==> config.mk <==
export PLATFORM = asap7
export DESIGN_NAME = roulette_bet_engine
export DESIGN_NICKNAME = d
export VERILOG_FILES = /design/src/rtl/roulette_pkg.sv /design/src/rtl/roulette_outcome.sv /design/src/rtl/roulette_bet_engine.sv
export SDC_FILE = /design/constraint.sdc
export NUM_CORES = 1
export LEC_CHECK = 0
export ABC_AREA = 1
export BUFFER_PORTS_ARGS = -buffer_cell BUFx2_ASAP7_75t_R
export CAP_MARGIN = 25
export CORE_MARGIN = 1
export CORE_UTILIZATION = 60
export CORNER = BC
export DETAILED_ROUTE_END_ITERATION = 6
export GPL_TIMING_DRIVEN = 0
export PLACE_DENSITY = 0.82
export SLEW_MARGIN = 20
export SYNTH_ARGS = -nofsm -noshare
export SYNTH_HDL_FRONTEND = slang
export SYNTH_SLANG_ARGS = --single-unit
==> constraint.sdc <==
# times in ps, capacitances in fF
create_clock -name clk -period 510 [get_ports clk]
set_clock_uncertainty 10 [all_clocks]
set_input_delay 25.5 -clock clk [delete_from_list [all_inputs] [get_ports clk]]
set_output_delay 25.5 -clock clk [all_outputs]
set_load 2 [all_outputs]
==> src/rtl/roulette_pkg.sv <==
// Shared encodings for the roulette bet engine: FSM states, bet modes and
// game-over codes.
package roulette_pkg;

  // FSM state encoding, also driven out on the debug LEDs
  typedef enum logic [2:0] {
    READY = 3'd0,
    LATCH = 3'd1,
    EVAL  = 3'd2,
    WON   = 3'd3,
    LOST  = 3'd4
  } state_t;

  // Bet mode codes as presented on the mode switches
  typedef enum logic [1:0] {
    MODE_PARITY = 2'b00,
    MODE_HILO   = 2'b01,
    MODE_EXACT  = 2'b10,
    MODE_RSVD   = 2'b11
  } mode_t;

  // Game-over status codes
  typedef enum logic [1:0] {
    GO_PLAYING = 2'b00,
    GO_WON     = 2'b01,
    GO_LOST    = 2'b10
  } game_over_t;

endpackage

==> src/rtl/roulette_outcome.sv <==
// Combinational round outcome: decides win/loss for the latched bet and
// computes the saturated balance that results from it.
module roulette_outcome
  import roulette_pkg::*;
#(
  parameter int NUM_W      = 6,
  parameter int MAX_NUM    = 36,
  parameter int BAL_W      = 8,
  parameter int BET_W      = 4,
  parameter int EXACT_MULT = 35
) (
  input  logic [1:0]       i_mode,
  input  logic [NUM_W-1:0] i_guess,
  input  logic [NUM_W-1:0] i_num,
  input  logic [BET_W-1:0] i_eff_bet,
  input  logic [BAL_W-1:0] i_balance,
  output logic             o_win,
  output logic [BAL_W-1:0] o_next_balance
);

  // Wide enough for balance plus the largest exact-number payout
  localparam int SUM_W = BAL_W + BET_W + 6;
  localparam logic [NUM_W-1:0] HALF    = NUM_W'(MAX_NUM / 2);
  localparam logic [SUM_W-1:0] BAL_MAX = {{(SUM_W - BAL_W){1'b0}}, {BAL_W{1'b1}}};

  logic             w_is_zero;
  logic             w_is_even;
  logic             w_is_high;
  logic             w_is_low;
  logic [SUM_W-1:0] w_bet_ext;
  logic [SUM_W-1:0] w_bal_ext;
  logic [SUM_W-1:0] w_gain;
  logic [SUM_W-1:0] w_sum;

  // Zero is neither even, high nor low, so it loses every even-money bet
  assign w_is_zero = (i_num == '0);
  assign w_is_even = ~i_num[0] & ~w_is_zero;
  assign w_is_high = (i_num > HALF);
  assign w_is_low  = ~w_is_zero & ~w_is_high;

  assign w_bet_ext = SUM_W'(i_eff_bet);
  assign w_bal_ext = SUM_W'(i_balance);
  assign w_gain    = (i_mode == MODE_EXACT) ? (w_bet_ext * SUM_W'(EXACT_MULT)) : w_bet_ext;

  // Decide whether the bet wins against the captured wheel number
  always_comb begin
    o_win = 1'b0;
    case (i_mode)
      MODE_PARITY: o_win = i_guess[0] ? w_is_even : i_num[0];
      MODE_HILO:   o_win = i_guess[0] ? w_is_high : w_is_low;
      MODE_EXACT:  o_win = (i_guess == i_num);
      default:     o_win = 1'b0;
    endcase
  end

  // Apply payout or stake loss; a loss never underflows because the stake
  // was clipped to the balance when it was latched
  always_comb begin
    w_sum = o_win ? (w_bal_ext + w_gain) : (w_bal_ext - w_bet_ext);
    o_next_balance = (w_sum > BAL_MAX) ? {BAL_W{1'b1}} : w_sum[BAL_W-1:0];
  end

endmodule

==> src/rtl/roulette_bet_engine.sv <==
// Roulette round controller: spin edge detection, bet latching, wheel number
// capture with resampling of out-of-range values, balance bookkeeping and
// won/lost terminal states.
module roulette_bet_engine
  import roulette_pkg::*;
#(
  parameter int NUM_W      = 6,
  parameter int MAX_NUM    = 36,
  parameter int BAL_W      = 8,
  parameter int BET_W      = 4,
  parameter int START_BAL  = 10,
  parameter int WIN_BAL    = 20,
  parameter int EXACT_MULT = 35
) (
  input  logic             clk,
  input  logic             reset_n,
  input  logic             spin,
  input  logic             new_game,
  input  logic [1:0]       mode,
  input  logic [NUM_W-1:0] guess,
  input  logic [BET_W-1:0] bet,
  input  logic [NUM_W-1:0] randnum,
  output logic [BAL_W-1:0] balance,
  output logic [2:0]       fsm_state,
  output logic             busy,
  output logic             round_done,
  output logic             win_led,
  output logic             lose_led,
  output logic             reject,
  output logic [1:0]       game_over
);

  // A starting balance that already wins makes the game meaningless
  if (START_BAL >= WIN_BAL) begin : g_bad_start_bal
    $error("roulette_bet_engine: START_BAL must be below WIN_BAL");
  end
  if (MAX_NUM >= (1 << NUM_W)) begin : g_bad_max_num
    $error("roulette_bet_engine: MAX_NUM does not fit in NUM_W bits");
  end
  if (EXACT_MULT >= 64) begin : g_bad_mult
    $error("roulette_bet_engine: EXACT_MULT exceeds the payout headroom");
  end

  localparam int CMP_W = (BAL_W > BET_W) ? BAL_W : BET_W;
  localparam logic [BAL_W-1:0] START_VAL = BAL_W'(START_BAL);
  localparam logic [BAL_W-1:0] WIN_VAL   = BAL_W'(WIN_BAL);
  localparam logic [NUM_W-1:0] MAX_VAL   = NUM_W'(MAX_NUM);

  state_t           r_state;
  state_t           w_state_next;
  logic             r_spin_d;
  logic [1:0]       r_mode;
  logic [1:0]       w_mode_next;
  logic [NUM_W-1:0] r_guess;
  logic [NUM_W-1:0] w_guess_next;
  logic [NUM_W-1:0] r_num;
  logic [NUM_W-1:0] w_num_next;
  logic [BET_W-1:0] r_eff_bet;
  logic [BET_W-1:0] w_eff_bet_next;
  logic [BAL_W-1:0] r_balance;
  logic [BAL_W-1:0] w_balance_next;
  logic             r_win_led;
  logic             w_win_led_next;
  logic             r_lose_led;
  logic             w_lose_led_next;
  logic             r_round_done;
  logic             w_round_done_next;
  logic             r_reject;
  logic             w_reject_next;
  logic [1:0]       r_game_over;
  logic [1:0]       w_game_over_next;

  logic             w_spin_edge;
  logic             w_num_ok;
  logic [CMP_W-1:0] w_bal_cmp;
  logic [CMP_W-1:0] w_bet_cmp;
  logic [BET_W-1:0] w_eff_bet;
  logic             w_win;
  logic [BAL_W-1:0] w_outcome_bal;

  assign w_spin_edge = spin & ~r_spin_d;
  assign w_num_ok    = (randnum <= MAX_VAL);

  // Stake is clipped to what the player still holds
  assign w_bal_cmp = CMP_W'(r_balance);
  assign w_bet_cmp = CMP_W'(bet);
  assign w_eff_bet = (w_bal_cmp < w_bet_cmp) ? BET_W'(r_balance) : bet;

  roulette_outcome #(
    .NUM_W      (NUM_W),
    .MAX_NUM    (MAX_NUM),
    .BAL_W      (BAL_W),
    .BET_W      (BET_W),
    .EXACT_MULT (EXACT_MULT)
  ) u_outcome (
    .i_mode         (r_mode),
    .i_guess        (r_guess),
    .i_num          (r_num),
    .i_eff_bet      (r_eff_bet),
    .i_balance      (r_balance),
    .o_win          (w_win),
    .o_next_balance (w_outcome_bal)
  );

  // Next-state and datapath update for every FSM state
  always_comb begin
    w_state_next      = r_state;
    w_mode_next       = r_mode;
    w_guess_next      = r_guess;
    w_num_next        = r_num;
    w_eff_bet_next    = r_eff_bet;
    w_balance_next    = r_balance;
    w_win_led_next    = r_win_led;
    w_lose_led_next   = r_lose_led;
    w_round_done_next = 1'b0;
    w_reject_next     = 1'b0;
    w_game_over_next  = r_game_over;
    case (r_state)
      READY: begin
        if (new_game) begin
          w_balance_next  = START_VAL;
          w_win_led_next  = 1'b0;
          w_lose_led_next = 1'b0;
        end else if (w_spin_edge) begin
          if ((mode == MODE_RSVD) || (bet == '0)) begin
            w_reject_next = 1'b1;
          end else begin
            w_mode_next    = mode;
            w_guess_next   = guess;
            w_eff_bet_next = w_eff_bet;
            w_state_next   = LATCH;
          end
        end
      end
      LATCH: begin
        if (w_num_ok) begin
          w_num_next   = randnum;
          w_state_next = EVAL;
        end
      end
      EVAL: begin
        w_balance_next    = w_outcome_bal;
        w_win_led_next    = w_win;
        w_lose_led_next   = ~w_win;
        w_round_done_next = 1'b1;
        if (w_outcome_bal >= WIN_VAL) begin
          w_state_next     = WON;
          w_game_over_next = GO_WON;
        end else if (w_outcome_bal == '0) begin
          w_state_next     = LOST;
          w_game_over_next = GO_LOST;
        end else begin
          w_state_next = READY;
        end
      end
      WON, LOST: begin
        if (new_game) begin
          w_state_next     = READY;
          w_balance_next   = START_VAL;
          w_win_led_next   = 1'b0;
          w_lose_led_next  = 1'b0;
          w_game_over_next = GO_PLAYING;
        end
      end
      default: begin
        w_state_next = READY;
      end
    endcase
  end

  // State and datapath registers with synchronous active-low reset
  always_ff @(posedge clk) begin
    if (!reset_n) begin
      r_state      <= READY;
      r_spin_d     <= 1'b0;
      r_mode       <= '0;
      r_guess      <= '0;
      r_num        <= '0;
      r_eff_bet    <= '0;
      r_balance    <= START_VAL;
      r_win_led    <= 1'b0;
      r_lose_led   <= 1'b0;
      r_round_done <= 1'b0;
      r_reject     <= 1'b0;
      r_game_over  <= GO_PLAYING;
    end else begin
      r_state      <= w_state_next;
      r_spin_d     <= spin;
      r_mode       <= w_mode_next;
      r_guess      <= w_guess_next;
      r_num        <= w_num_next;
      r_eff_bet    <= w_eff_bet_next;
      r_balance    <= w_balance_next;
      r_win_led    <= w_win_led_next;
      r_lose_led   <= w_lose_led_next;
      r_round_done <= w_round_done_next;
      r_reject     <= w_reject_next;
      r_game_over  <= w_game_over_next;
    end
  end

  assign balance    = r_balance;
  assign fsm_state  = r_state;
  assign busy       = (r_state == LATCH) || (r_state == EVAL);
  assign round_done = r_round_done;
  assign win_led    = r_win_led;
  assign lose_led   = r_lose_led;
  assign reject     = r_reject;
  assign game_over  = r_game_over;

endmodule

==> asap7_excerpts/config.mk <==
# Excerpt of asap7/config.mk
# The design's config.mk overrides what is set with ?=.
export DONT_USE_CELLS          = *x1p*_ASAP7* *xp*_ASAP7*
export DONT_USE_CELLS          += SDF* ICG*
export PLACE_DENSITY ?= 0.60
export MIN_ROUTING_LAYER       ?= M2
export MIN_CLK_ROUTING_LAYER   ?= M4
export MAX_ROUTING_LAYER       ?= M7
==> asap7_excerpts/tech.lef <==
# Excerpt of asap7/lef/asap7_tech_1x_201209.lef
LAYER M1
  TYPE ROUTING ;
  DIRECTION VERTICAL ;
  PITCH 0.036 ;
  WIDTH 0.018 ;
END M1
LAYER M2
  TYPE ROUTING ;
  DIRECTION HORIZONTAL ;
  WIDTH 0.018 ;
  PITCH 0.045 0.036 ;
END M2
LAYER M3
  TYPE ROUTING ;
  DIRECTION VERTICAL ;
  PITCH 0.036 ;
  WIDTH 0.018 ;
END M3
LAYER M4
  TYPE ROUTING ;
  DIRECTION HORIZONTAL ;
  PITCH 0.048 ;
  WIDTH 0.024 ;
END M4
LAYER M5
  TYPE ROUTING ;
  DIRECTION VERTICAL ;
  PITCH 0.048 ;
  WIDTH 0.024 ;
END M5
LAYER M6
  TYPE ROUTING ;
  DIRECTION HORIZONTAL ;
  PITCH 0.064 ;
  WIDTH 0.032 ;
END M6
LAYER M7
  TYPE ROUTING ;
  DIRECTION VERTICAL ;
  PITCH 0.064 ;
  WIDTH 0.032 ;
  TYPE ROUTING ;
  DIRECTION VERTICAL ;
END M7
# Excerpt of asap7/lef/asap7sc7p5t_28_R_1x_220121a.lef
SITE asap7sc7p5t
  CLASS CORE ;
  SIZE 0.054 BY 0.270 ;
END asap7sc7p5t
==> asap7_excerpts/setRC.tcl <==
# Excerpt of asap7/setRC.tcl
# kohm/um and fF/um, for estimates until the routed wires are extracted.
set_layer_rc -layer M2 -resistance 4.62311E-02 -capacitance 1.84542E-01
set_layer_rc -layer M3 -resistance 3.63251E-02 -capacitance 1.53955E-01
set_layer_rc -layer M4 -resistance 2.03083E-02 -capacitance 1.89434E-01
set_layer_rc -layer M5 -resistance 1.93005E-02 -capacitance 1.71593E-01
set_layer_rc -layer M6 -resistance 1.18619E-02 -capacitance 1.76146E-01
set_layer_rc -layer M7 -resistance 1.25311E-02 -capacitance 1.47030E-01
set_wire_rc -signal -resistance 3.23151E-02 -capacitance 1.73323E-01
set_wire_rc -clock -resistance 5.13971E-02 -capacitance 1.44549E-01
==> asap7_excerpts/cells.lib <==
/* Parts of the Liberty data used for synthesis and timing (excerpt, values as in the source). It
   holds, for a selection of cell families, the type with the most instances after synthesis of the
   first run. It also covers part of the worst setup path after layout of the first run. Some of
   that path's arcs have their delay table, in full. Where several tables fit an arc's edges, the
   slowest sets its delay; tables that set no delay on this path are left out. Units and nominal
   conditions, the same in each file, are given once. Everything else is left out. */
/* asap7/lib/NLDM/asap7sc7p5t_INVBUF_RVT_FF_nldm_220122.lib.gz */
library (asap7sc7p5t_INVBUF_RVT_FF_nldm_211120) {
  delay_model : table_lookup;
  capacitive_load_unit (1,ff);
  leakage_power_unit : "1pW";
  time_unit : "1ps";
  voltage_unit : "1V";
  input_threshold_pct_fall : 50;
  input_threshold_pct_rise : 50;
  nom_temperature : 0;
  nom_voltage : 0.77;
  output_threshold_pct_fall : 50;
  output_threshold_pct_rise : 50;
  slew_lower_threshold_pct_fall : 10;
  slew_lower_threshold_pct_rise : 10;
  slew_upper_threshold_pct_fall : 90;
  slew_upper_threshold_pct_rise : 90;
  operating_conditions (PVT_0P77V_0C) {
    process : 1;
    temperature : 0;
    voltage : 0.77;
  }
  lu_table_template (delay_template_7x7_x1) {
    variable_1 : input_net_transition;
    variable_2 : total_output_net_capacitance;
  }
  cell (INVx1_ASAP7_75t_R) {
    area : 0.04374;
    leakage_power () {
      value : 32.6162;
    }
    pin (Y) {
      direction : output;
      function : "!A";
      max_capacitance : 46.08;
    }
    pin (A) {
      direction : input;
      capacitance : 0.683716;
    }
  }
  cell (INVx2_ASAP7_75t_R) {
    area : 0.05832;
    pin (Y) {
      direction : output;
      function : "!A";
      max_capacitance : 92.16;
      timing () {
        related_pin : "A";
        timing_sense : negative_unate;
        timing_type : combinational;
        cell_fall (delay_template_7x7_x1) {
          index_1 ("5, 10, 20, 40, 80, 160, 320");
          index_2 ("1.44, 2.88, 5.76, 11.52, 23.04, 46.08, 92.16");
          values ( \
            "4.47426, 6.20442, 9.5891, 16.3103, 29.6125, 56.3383, 109.688", \
            "5.5889, 7.70026, 11.1566, 17.8942, 31.1912, 57.9566, 111.218", \
            "7.02784, 9.84565, 14.151, 21.0103, 34.3626, 60.9401, 114.352", \
            "8.81972, 12.6278, 18.3764, 26.9845, 40.8532, 67.3162, 120.692", \
            "10.8972, 15.9492, 23.5895, 35.3561, 52.8341, 80.2448, 133.61", \
            "13.0908, 19.7824, 30.0078, 45.5245, 69.041, 104.484, 160.105", \
            "14.6247, 23.7224, 37.5652, 58.4144, 90.0868, 136.842, 207.862" \
          );
        }
      }
    }
    pin (A) {
      direction : input;
      capacitance : 1.32045;
    }
  }
}
/* asap7/lib/NLDM/asap7sc7p5t_OA_RVT_FF_nldm_211120.lib.gz */
library (asap7sc7p5t_OA_RVT_FF_nldm_211120) {
  cell (OA21x2_ASAP7_75t_R) {
    area : 0.10206;
    leakage_power () {
      value : 118.393;
    }
    pin (Y) {
      direction : output;
      function : "(A1 * B) + (A2 * B)";
      max_capacitance : 92.16;
    }
    pin (A1) {
      direction : input;
      capacitance : 0.618357;
    }
    pin (A2) {
      direction : input;
      capacitance : 0.64849;
    }
    pin (B) {
      direction : input;
      capacitance : 0.636321;
    }
  }
}
/* asap7/lib/NLDM/asap7sc7p5t_SIMPLE_RVT_FF_nldm_211120.lib.gz */
library (asap7sc7p5t_SIMPLE_RVT_FF_nldm_250407) {
  lu_table_template (delay_template_7x7) {
    variable_1 : input_net_transition;
    variable_2 : total_output_net_capacitance;
  }
  cell (FAx1_ASAP7_75t_R) {
    area : 0.20412;
    pin (CON) {
      direction : output;
      function : "(!A * !B) + (!A * !CI) + (!B * !CI)";
      max_capacitance : 46.08;
      timing () {
        related_pin : "B";
        timing_sense : negative_unate;
        timing_type : combinational;
        when : "(!A * CI)";
        cell_rise (delay_template_7x7) {
          index_1 ("5, 10, 20, 40, 80, 160, 320");
          index_2 ("0.72, 1.44, 2.88, 5.76, 11.52, 23.04, 46.08");
          values ( \
            "14.9759, 18.8182, 26.2972, 41.0202, 70.279, 128.663, 245.347", \
            "16.3148, 20.2073, 27.7432, 42.5337, 71.8352, 130.242, 246.927", \
            "19.2649, 23.1567, 30.7468, 45.6211, 74.9843, 133.427, 250.156", \
            "24.4961, 29.095, 36.9912, 51.918, 81.3386, 139.82, 256.619", \
            "31.6941, 37.6216, 47.7828, 64.6741, 94.174, 152.795, 269.568", \
            "41.9526, 49.5705, 62.6041, 84.5851, 119.745, 178.89, 295.66", \
            "57.4258, 66.7997, 83.5005, 111.883, 157.553, 229.452, 348.176" \
          );
        }
      }
    }
    pin (SN) {
      direction : output;
      function : "(A * B * !CI) + (A * !B * CI) + (!A * B * CI) + (!A * !B * !CI)";
      max_capacitance : 46.08;
    }
    pin (A) {
      direction : input;
      capacitance : 2.04328;
    }
    pin (B) {
      direction : input;
      capacitance : 2.24198;
    }
    pin (CI) {
      direction : input;
      capacitance : 1.65129;
    }
  }
  cell (NAND2x1_ASAP7_75t_R) {
    area : 0.08748;
    cell_leakage_power : 73.0228;
    leakage_power () {
      value : 73.0228;
    }
    pin (Y) {
      direction : output;
      function : "(!A) + (!B)";
      max_capacitance : 46.08;
    }
    pin (A) {
      direction : input;
      capacitance : 1.07898;
    }
    pin (B) {
      direction : input;
      capacitance : 1.08055;
    }
  }
  cell (NAND2x2_ASAP7_75t_R) {
    area : 0.1458;
    pin (Y) {
      direction : output;
      function : "(!A) + (!B)";
      max_capacitance : 92.16;
      timing () {
        related_pin : "B";
        timing_sense : negative_unate;
        timing_type : combinational;
        cell_rise (delay_template_7x7) {
          index_1 ("5, 10, 20, 40, 80, 160, 320");
          index_2 ("1.44, 2.88, 5.76, 11.52, 23.04, 46.08, 92.16");
          values ( \
            "6.34255, 8.44249, 12.4331, 20.1678, 35.4578, 65.9191, 126.773", \
            "7.92297, 10.0419, 14.0515, 21.8378, 37.182, 67.673, 128.519", \
            "10.1703, 12.9648, 17.418, 25.23, 40.6147, 71.1516, 132.055", \
            "13.4707, 17.103, 22.9483, 32.1045, 47.5638, 78.1597, 139.102", \
            "18.4065, 23.1983, 30.8732, 42.9056, 61.3501, 92.3147, 153.208", \
            "26.0384, 32.2279, 42.4121, 58.3301, 82.613, 119.963, 181.664", \
            "38.362, 46.5426, 59.8287, 80.7345, 113.105, 162.384, 237.035" \
          );
        }
      }
    }
    pin (A) {
      direction : input;
      capacitance : 2.09909;
    }
    pin (B) {
      direction : input;
      capacitance : 2.22176;
    }
  }
  cell (NOR2x1_ASAP7_75t_R) {
    area : 0.08748;
    cell_leakage_power : 45.8729;
    leakage_power () {
      value : 45.8729;
    }
    pin (Y) {
      direction : output;
      function : "(!A * !B)";
      max_capacitance : 46.08;
    }
    pin (A) {
      direction : input;
      capacitance : 1.08944;
    }
    pin (B) {
      direction : input;
      capacitance : 1.10419;
    }
  }
}
/* asap7/lib/NLDM/asap7sc7p5t_SEQ_RVT_FF_nldm_220123.lib */
library (asap7sc7p5t_SEQ_RVT_FF_nldm_220123) {
  cell (DFFHQNx1_ASAP7_75t_R) {
    area : 0.2916;
    leakage_power () {
      value : 150.698;
    }
    pin (QN) {
      direction : output;
      function : "IQN";
      max_capacitance : 46.08;
    }
    pin (CLK) {
      direction : input;
      capacitance : 0.52201;
    }
    pin (D) {
      direction : input;
      capacitance : 0.62135;
    }
    ff (IQN,IQNN) {
      clocked_on : "CLK";
      next_state : "!D";
    }
  }
}
---- The excerpt's cells in the synthesized netlist of the first run ----
cells by type
  library cell                   count  area of all instances (um2)
  INVx1                          55     2.406
  DFFHQNx1                       36     10.498
  NAND2x1                        35     3.062
  OA21x2                         29     2.960
  NOR2x1                         22     1.925
  FAx1                           5      1.021
  NAND2x2                        4      0.583
  INVx2                          4      0.233
  types not in the excerpt (28)  149    18.006
  total                          339    40.693

---- Slew, load and delay along the final worst setup path of the first run ----
With extracted wires. A load is pins plus wire; the timer also models wire resistance, so a delay can differ from the table's value at that load.
launch
  kind .................................... register -> register
  launch clock arrival .................... 39.2 ps
arc by arc
  library cell  pins       transitions   input wire delay (ps)  input slew (ps)  fanout  output load (fF)  arc delay (ps)
  DFFHQNx1      CLK to QN  rise to rise  0.0                    26.9             4       5.31              55.2
  INVx2         A to Y     rise to fall  0.7                    40.9             3       3.77              14.4
  NAND2x2       B to Y     fall to rise  0.2                    18.9             4       5.64              16.5
  NOR2x1        B to Y     rise to fall  0.7                    26.6             1       1.25              11.6
  XOR2x2        A to Y     fall to fall  0.2                    13.0             1       1.97              22.1
  FAx1          CI to CON  fall to rise  0.2                    10.1             2       1.52              19.2
  INVx1         A to Y     rise to fall  0.1                    35.3             2       3.49              19.3
  FAx1          B to CON   fall to rise  0.2                    25.4             2       2.17              28.6
  NOR3x1        C to Y     rise to fall  0.2                    42.9             2       2.98              26.0
  OAI21x1       A2 to Y    fall to rise  0.4                    29.4             2       2.24              16.6
  XNOR2x2       B to Y     rise to fall  0.2                    21.7             1       1.62              28.1
  AOI21x1       A2 to Y    fall to rise  0.2                    9.2              2       2.70              13.6
  NAND3x1       B to Y     rise to fall  0.2                    24.0             1       1.26              10.3
  NOR2x1        A to Y     fall to rise  0.2                    18.7             3       3.24              16.6
  NAND3x1       A to Y     rise to fall  0.5                    25.3             1       1.20              9.8
  OAI21x1       A2 to Y    fall to rise  0.1                    14.0             2       2.40              14.0
  NAND2x1       B to Y     rise to fall  0.3                    20.3             1       1.32              9.5
  AOI21x1       A2 to Y    fall to rise  0.1                    12.3             1       0.91              9.7
end of the path
  arrival ................................. 385.2 ps
  required time ........................... 530.4 ps
  setup slack ............................. 145.2 ps

==> impl_metrics.ini, run 1 <==
[place]
numPortBuffers = 38
placed_area_um2 = 45.21
hpwl_um = 629.1
place.gp.congestion = 0.5797
pre_cts_ws_ps = 146.5

[layout]
drive_gt1_share_pct = 38.37
fin_nets = 430
fillCellCount = 387
final_cell_area_um2 = 47.27
multi_input_area_um2 = 25.94
antenna_cells = 0
regArea_um2 = 10.50
area_growth_syn_to_layout_pct = 16.16

[timing]
max_freq_mhz = 2741
period_minus_slack_ps = 364.8
hold_slack_ps = 2.084
finalSetupViolCount = 0
worstMarginPinSlew_ps = 58.87
fin_tns_setup_ps = 0
drv_slew = 0
hold_viol = 0
rsz0062_at_grt = false
slew_headroom_pct = 81.60
fin_ws_ps = 145.2
period_share_pct = 71.53

[die]
die_h_um = 10.24
std_cell_rows = 30
die_w_um = 10.24
die-area_um2 = 104.8
start_util_pct = 61.21
core_um2 = 66.48
ios = 40

[critical_path]
max_stage_delay_ps = 55
path_max_fanout = 4
cp_data_arrival_time_ps = 385
worst_setup_path_start_kind = register
crit_path_end_kind = register
critical_path_class = reg2reg
path_buf_inv = 2
cp.required_ps = 530
cp_cell_sequence = INVx2, NAND2x2, NOR2x1, XOR2x2, FAx1, INVx1, FAx1, NOR3x1, OAI21x1, XNOR2x2, AOI21x1, NAND3x1, NOR2x1, NAND3x1, OAI21x1, NAND2x1, AOI21x1
crit_family = simple AND/OR/NAND/NOR gates
critPathSlowestCell = DFFHQNx1

[flow_run]
max_cap_violations = 0

[synthesis]
synth_xor_area_share_pct = 5.159
synth_fa_ha_area_share_pct = 2.508
yosys.area_share.simple_pct = 26.01
yosysTopAreaCell = DFFHQNx1
ys_top_cells_by_area = DFFHQNx1 (26%), NAND2x1 (7.5%), OA21x2 (7.3%)
synth_compound_area_share_pct = 30.06
ys_ff_latch = 36
synth.distinct_cells = 36
synth_fp_nets = 366
avgSynthCellArea_um2 = 0.1200
synth_top_area_share_pct = 25.80
syn_inst = 339
ys_seq_area_share_pct = 25.80
netlist_area_um2 = 40.69
yosysWarnings = 1
synth_comb_area_leader = compound AO/OA/AOI/OAI gates

[clocking]
cts_buffers = 5
cts_resized = 0
post_cts_hold_buffer_count = 17
cts_setup_buffers = 0
cts_tree = built
cts_sinks = 36
path_clk_slew_ps = 27
h-tree-depth = 2
cts_root_buf = BUFx2
cts_buffer_depth = 2
insertion_delay_ps = 39

[worst_hold_path]
hold_class = in2reg

[pwr]
power_density_nw_per_um2 = 10920
ir_worst_vdd_mv = 2.451
leakage_uw = 0.03118

[routing]
wl_per_cell_um = 1.713
drc = 0
final_antenna_net_count = 0
routed_wl_um = 795
via_per_inst = 6.810
vias = 3160
drt_iter0_drc = 81
firstDrtPassIters = 4

[grt]
grt_pass1_wl_mm = 1.330
grt_pass1_vias = 3040
grt_usage_pct = 9.960
grt-ovfl-total = 0
grt_max_degree = 12

[run_status]
status = complete, no violations
-- metal layers --
| layer | track usage [%] | routed length [µm] | vias to the layer above | part of all wire (%) |
|---|---|---|---|---|
| M6 | 0 | 0 | 0 | 0 |
| M7 | 0 | 0 | - | 0 |
| M1 | - | - | 1253 | - |
| M4 | 3.165 | 83 | 29 | 10 |
| M2 | 22.36 | 306 | 1710 | 38 |
| M5 | 2.877 | 27 | 0 | 3.4 |
| M3 | 19.96 | 377 | 168 | 47 |
-- layout make-up --
cell class / count / share of cell area [%]
inverter: 61 / 5.984
clock inverter: 1 / 0.1542
clock buffer: 7 / 1.265
timing repair buffer: 57 / 8.791
sequential: 36 / 22.21
tap: 60 / 3.701
multi-input combinational: 230 / 54.87
buffer: 12 / 3.023
-- logic make-up (layout without fill, tap and decap cells) --
kind of cell,count (synthesis),after routing
xor+xnor,13,13
compound gates,106,106
fa+ha+maj,5,5
simple gates,106,106
buf+inv,73,138
flops,36,36
-- worst reg2reg max path, stage by stage, from the launching register on --
cell and delay (ps):
DFFHQNx1 55, INVx2 15, NAND2x2 17, NOR2x1 12, XOR2x2 22, FAx1 19
INVx1 19, FAx1 29, NOR3x1 26, OAI21x1 17, XNOR2x2 28, AOI21x1 14
NAND3x1 10, NOR2x1 17, NAND3x1 10, OAI21x1 14, NAND2x1 10, AOI21x1 10
-- synthesized netlist by cell type --
master    instances
AND2x2           10
AND3x1           10
AND3x2            1
AND4x1            2
AO21x1            9
AO21x2            1
AO22x1            5
AO32x1            7
AOI21x1          19
AOI221x1          5
AOI22x1           1
BUFx12f           1
BUFx2             6
BUFx6f            5
DFFHQNx1         36
FAx1              5
INVx1            55
INVx2             4
INVx4             1
INVx5             1
NAND2x1          35
NAND2x2           4
NAND3x1           5
NOR2x1           22
NOR2x2            4
NOR3x1            3
OA211x2           9
OA21x2           29
OA22x2            1
OAI21x1          20
OR2x2             1
OR4x1             3
OR5x1             6
XNOR2x2           1
XOR2x1            1
XOR2x2           11
-- placed cells by master (no fill, tap or decap), drive strengths merged --
cell	Yosys	final
AND2	10	10
OA22	1	1
OR5	6	6
OA211	9	9
NAND3	5	5
AO32	7	7
NOR3	3	3
OR2	1	1
XNOR2	1	1
INV	61	62
OR4	3	3
AND3	11	11
DFFHQN	36	36
NAND2	39	39
AOI221	5	5
AOI21	19	19
BUF	12	76
XOR2	12	12
AOI22	1	1
FA	5	5
AND4	2	2
NOR2	26	26
OA21	29	29
AO22	5	5
AO21	10	10
OAI21	20	20
-- sequential cells by signal (all words and copies together), names as in the netlist --
register    count
balance         8
fsm_state       3
game_over       2
lose_led        1
r_eff_bet       4
r_guess         6
r_mode          2
r_num           6
r_spin_d        1
reject          1
round_done      1
win_led         1
-- stage by stage --
stage	power [µW]	utilization, %	cells
2_1_floorplan	412.2	-	339
3_3_place_gp	450.2	68.00	437
3_5_place_dp	452.7	68.00	437
4_1_cts	514.7	70.88	462
5_1_grt	532.6	71.10	464
6_report	516.3	71.10	464
-- power breakdown --
| part | internal, µW | switching (µW) |
|---|---|---|
| logic | 126 | 172 |
| clock network | 23.7 | 38.7 |
| registers | 138 | 17.8 |
| total | 288 | 228 |
-- final timing paths --
kind                        to    startpoint  slack [ps]  cells after the start
hold reg to reg   game_over[0]  game_over[0]          39                      3
setup reg to reg  game_over[1]     r_mode[1]         145                     17
setup / recovery  game_over[1]     r_mode[1]         145                     17
hold / removal       r_mode[0]       mode[0]           2                      3
Power figures use the tool's default switching activity.
==> run 2: changes to the inputs <==
--- a/config.mk
+++ b/config.mk
@@ -9,11 +9,11 @@
 export BUFFER_PORTS_ARGS = -buffer_cell BUFx2_ASAP7_75t_R
 export CAP_MARGIN = 25
 export CORE_MARGIN = 1
-export CORE_UTILIZATION = 60
+export CORE_UTILIZATION = 53
 export CORNER = BC
 export DETAILED_ROUTE_END_ITERATION = 6
 export GPL_TIMING_DRIVEN = 0
-export PLACE_DENSITY = 0.82
+export PLACE_DENSITY = 0.76
 export SLEW_MARGIN = 20
 export SYNTH_ARGS = -nofsm -noshare
 export SYNTH_HDL_FRONTEND = slang
==> constraint.sdc (replaced) <==
# times in ps, capacitances in fF
create_clock -name clk -period 320 [get_ports clk]
set_clock_uncertainty 10 [all_clocks]
set_input_delay 16 -clock clk [delete_from_list [all_inputs] [get_ports clk]]
set_output_delay 16 -clock clk [all_outputs]
set_load 2 [all_outputs]
==> run 2 against run 1 <==
Compared with the run above: the flow now finishes with violations (negative setup slack); count of clock-buffer cells in the layout rose by 1; final cell count rose by 7.1%; clock power rose by 73%; fmax rose by 6.5%; critical endpoint is now fsm_state[1]; wire length rose by 6.8%; critical path depth did not move; power rose by 67%; highest routed layer unchanged; flip-flop and latch count did not move; critical path type unchanged; die area rose by 11%.
==> impl_metrics.ini, run 2 (synthesis results as in run 1) <==
[timing]
rsz0062_at_grt = true
drv_slew = 0
finalSetupViolCount = 5
worstMarginPinSlew_ps = 48.62
max_freq_mhz = 2919
hold_viol = 0
period_minus_slack_ps = 342.5
period_share_pct = 107.0
fin_ws_ps = -22.54
slew_headroom_pct = 84.81

[critical_path]
cp_data_arrival_time_ps = 360
worstRegToRegCells = 17
cp_cell_sequence = BUFx12, BUFx12f, NOR2x2, XOR2x2, FAx1, INVx1, NAND2x1, AOI21x1, AOI21x1, OAI21x1, BUFx3, XOR2x2, AOI21x1, NAND3x1, NOR2x1, AO21x2, AOI221x1
cp.required_ps = 337
max_stage_delay_ps = 41
crit_path_frequent_cell = AOI21x1
worst_setup_path_start_kind = register
critPathSlowestCell = DFFHQNx1
critical_path_class = reg2reg
crit_path_end_kind = register
path_max_fanout = 5

[grt]
grt_pass1_wl_mm = 1.393
grt_usage_pct = 9.478
grt_pass1_vias = 3094
grt-ovfl-total = 0
grt_max_degree = 12

[clocking]
insertion_delay_ps = 39
cts_sinks = 36
h-tree-depth = 2
cts_tree = built
cts_buffer_depth = 2
cts_root_buf = BUFx2
cts_buffers = 5
path_clk_slew_ps = 26

[die]
core_um2 = 75.12
std_cell_rows = 32
ios = 40
start_util_pct = 54.17
die_w_um = 10.76
die_h_um = 10.76
die-area_um2 = 115.8

[layout]
area_growth_syn_to_layout_pct = 23.65
drive_gt1_share_pct = 43.19
final_cell_area_um2 = 50.32
final_common_cell = BUFx2
antenna_cells = 0
fin_nets = 459
largest_reg_flops = 8
final_cell_mix = BUFx2 (81), INVx1 (55), DFFHQNx1 (35)
fillCellCount = 418

[routing]
wl_per_cell_um = 1.708
wl_m4_um = 73
drc = 0
m2_length_um = 325
final_antenna_net_count = 0
firstDrtPassIters = 4
top_layer_used = M5
vias = 3300
drt_iter0_drc = 75
dr_wl_m3_um = 415
routed_wl_um = 849
via_per_inst = 6.640

[pwr]
leakage_uw = 0.03501
fin_total_pwr_uw = 859.9
ir_worst_vdd_mv = 3.920
power_density_nw_per_um2 = 17090

[run_status]
violations = negative setup slack
status = complete, but fails checks

[place]
place.gp.congestion = 0.5658
pre_cts_ws_ps = -34.82
hpwl_um = 641.7
numPortBuffers = 38
placed_area_um2 = 45.43

[worst_hold_path]
min_delay_path_depth = 4
hold_class = in2reg

[flow_run]
max_cap_violations = 0
run 2: changes by cell type in the layout (fill, tap and decap cells not counted), moves of 2 or more:
| cell | before | now |
|---|---|---|
| BUFx2 | 68 | 81 |
| BUFx12 | 0 | 2 |
| BUFx4f | 2 | 0 |
| BUFx3 | 0 | 16 |
run 2: layer usage:
layer / up-vias / global-route usage, %
M1: 1311 / -
M2: 1755 / 20.84
M3: 204 / 19.39
M4: 30 / 2.834
M5: 0 / 3.019
M6: 0 / 0
M7: - / 0
run 2: worst max-delay path: cells and delay by family, from the launching register on:
family	cells	cell delay, ps
AOI/OAI and AO/OA	6	90
xor gates and xnor gates	2	50
adders and majority gates	1	15
buffers and inverters	4	70
DFF	1	41
and+or+nand+nor	4	51
run 2: worst paths after layout:
path / slack, ps / to / start
max: -23 / fsm_state[1] / r_eff_bet[0]
min: 2 / r_eff_bet[1] / bet[1]
max reg2reg: -23 / fsm_state[1] / r_eff_bet[0]
min reg2reg: 39 / game_over[0] / game_over[0]
run 2: metrics by stage:
| stage | std cells | hold slack [ps] | util [%] | TNS (ps) |
|---|---|---|---|---|
| 2_1_floorplan | 339 | 8.958 | - | -41.22 |
| 3_3_place_gp | 441 | 22.93 | 60.48 | -141.5 |
| 3_5_place_dp | 441 | 22.56 | 60.48 | -166.7 |
| 4_1_cts | 490 | 0.4034 | 65.88 | -91.44 |
| 5_1_grt | 497 | 0.7438 | 66.98 | -151.1 |
| 6_report | 497 | 1.527 | 66.98 | -104.4 |
run 2: cell type report:
class / count / area, µm² / area share [%]
well taps: 64 / 1.866 / 3.709
flip-flops and latches: 36 / 10.51 / 20.89
inverters: 61 / 2.916 / 5.795
clock buffers: 8 / 0.7436 / 1.478
multi-input cells: 230 / 26.11 / 51.90
plain buffers: 12 / 1.400 / 2.782
repair buffers: 86 / 6.765 / 13.45
run 2: timing repair:
| item | 4_1_cts | 5_1_grt |
|---|---|---|
| setup buffers | 12 | 6 |
| hold buffers | 29 | 1 |
| endpoints found under the hold margin | 17 | 1 |
| pin swaps | 9 | 13 |
| endpoints found under the setup margin | 8 | 8 |
| resized for setup | 2 | 3 |
run 2: power by group:
group | switching, µW | leakage [µW] | internal, µW | total [µW]
combinational | 283 | 0.0286 | 221 | 504
sequential | 27.5 | 0.00586 | 221 | 248
clock | 57.6 | 0.000533 | 50.1 | 108
total | 368 | 0.0350 | 492 | 860
==> run 3: changes to the inputs <==
--- a/config.mk
+++ b/config.mk
@@ -14,7 +14,7 @@
 export DETAILED_ROUTE_END_ITERATION = 6
 export GPL_TIMING_DRIVEN = 0
 export PLACE_DENSITY = 0.76
-export SLEW_MARGIN = 20
+export SLEW_MARGIN = 10
 export SYNTH_ARGS = -nofsm -noshare
 export SYNTH_HDL_FRONTEND = slang
 export SYNTH_SLANG_ARGS = --single-unit
==> constraint.sdc (replaced) <==
# times in ps, capacitances in fF
create_clock -name clk -period 320 [get_ports clk]
set_clock_uncertainty 10 [all_clocks]
set_input_delay 48 -clock clk [delete_from_list [all_inputs] [get_ports clk]]
set_output_delay 48 -clock clk [all_outputs]
set_load 2 [all_outputs]
==> run 3 against run 2 <==
Compared with the run above: worst hold slack gained 9.2 ps; highest routed layer unchanged; largest power group unchanged; critical path depth stayed put; combinational power shrank 2%; the flow still finishes with violations (negative setup slack); register-to-register slack is essentially flat.
==> impl_metrics.ini, run 3 (synthesis results as in run 1) <==
[run_status]
status = complete, but fails checks
violations = negative setup slack

[timing]
period_minus_slack_ps = 343.5
finalSetupViolCount = 5
period_share_pct = 107.3
drv_slew = 0
hold_slack_ps = 10.71
slew_headroom_pct = 84.77
max_freq_mhz = 2912
worstMarginPinSlew_ps = 48.72
fin_ws_ps = -23.46
hold_viol = 0
rsz0062_at_grt = true

[die]
die-area_um2 = 115.8
ios = 40
std_cell_rows = 32
start_util_pct = 54.17
die_w_um = 10.76
core_um2 = 75.12
die_h_um = 10.76

[pwr]
fin_total_pwr_uw = 848.6
ir_worst_vdd_mv = 3.912
power_density_nw_per_um2 = 17700
leakage_uw = 0.03338

[critical_path]
cp.required_ps = 337
cp_data_arrival_time_ps = 360
critical_path_class = reg2reg
timing.rr.start = r_eff_bet[0]
crit_path_end_kind = register
path_max_fanout = 5
cp-startpoint = r_eff_bet[0]
worst_setup_path_start_kind = register

[clocking]
cts_tree = built
h-tree-depth = 2
post_cts_hold_buffer_count = 0
insertion_delay_ps = 39
cts_buffer_depth = 2
path_clk_slew_ps = 27
cts_sinks = 36
cts_buffers = 5
cts_root_buf = BUFx2

[place]
hpwl_um = 641.7
pre_cts_ws_ps = -34.82
place_inst = 441
place.gp.congestion = 0.5658
placed_area_um2 = 45.43
numPortBuffers = 38

[routing]
routed_wl_um = 814
drc = 0
final_antenna_net_count = 0
wl_per_cell_um = 1.751
via_per_inst = 6.766
drt_iter0_drc = 74
vias = 3146
firstDrtPassIters = 4

[layout]
fillCellCount = 441
drive_gt1_share_pct = 38.65
final_cell_mix = INVx1 (55), BUFx2 (51), DFFHQNx1 (35)
fin_nets = 427
area_growth_syn_to_layout_pct = 17.84
finalNonFillerCells = 465
largest_reg_flops = 8
final_cell_area_um2 = 47.95
antenna_cells = 0
final_common_cell = INVx1

[grt]
grt_usage_pct = 9.036
grt-ovfl-total = 0
grt_pass1_wl_mm = 1.332
grt_pass1_vias = 2900
grt_max_degree = 12

[flow_run]
max_cap_violations = 0

[worst_hold_path]
hold_class = in2reg
holdCritStartpoint = guess[0]
==> run 3: cell count changes in the layout (fill, tap and decap cells not counted), sizes merged <==
| cell | previous run | this run |
|---|---|---|
| BUF | 106 | 74 |
==> run 3: critical path: stages, from the launching register on <==
cell	delay, ps
DFFHQNx1	41
BUFx12	22
BUFx12f	14
NOR2x2	7
XOR2x2	26
FAx1	15
INVx1	18
NAND2x1	10
AOI21x1	12
AOI21x1	12
OAI21x1	15
BUFx3	15
XOR2x2	24
AOI21x1	10
NAND3x1	16
NOR2x1	17
AO21x2	26
AOI221x1	13
==> run 3: path summary, 6_finish.rpt <==
kind / to / slack (ps) / depth (start not counted)
worst min register to register: game_over[0] / 39 / 3
worst max-delay path: fsm_state[1] / -23 / 17
worst max register to register: fsm_state[1] / -23 / 17
worst min-delay path: r_guess[0] / 11 / 2
==> run 3: final cells by class <==
class	instances	area, µm²	area share (%)
plain buffers	12	1.400	2.919
clock buffers	8	0.7436	1.551
inverters	61	2.916	6.081
multi-input cells	230	26.11	54.45
flip-flops and latches	36	10.51	21.92
well taps	64	1.866	3.892
repair buffers	54	4.403	9.182
==> run 3: what timing repair did <==
action | in CTS | in global routing
setup endpoints to repair | 8 | 8
resized for setup | 2 | 3
pin swaps | 9 | 13
setup buffers | 12 | 4
cloned | 0 | 0
==> run 3: per-stage QoR <==
| stage | TNS, ps | util [%] |
|---|---|---|
| 6_report | -107.8 | 63.84 |
| 5_1_grt | -156.9 | 63.84 |
| 4_1_cts | -91.44 | 63.06 |
| 3_5_place_dp | -166.7 | 60.48 |
| 3_3_place_gp | -141.5 | 60.48 |
| 2_1_floorplan | -41.22 | - |
==> run 3: per-layer routing <==
metal,GRT usage (%),routed length (µm),vias up
M1,-,-,1247
M2,20.44,323,1698
M3,18.16,393,173
M4,2.977,71,28
M5,2.385,25,0
M6,0,0,0
M7,0,0,-
==> run 3: report_power, final <==
group	internal [µW]	total (µW)	leakage [µW]	switching [µW]
logic	213	493	0.0270	280
clock network	50.0	107	0.000533	57.2
registers	221	248	0.00586	27.4
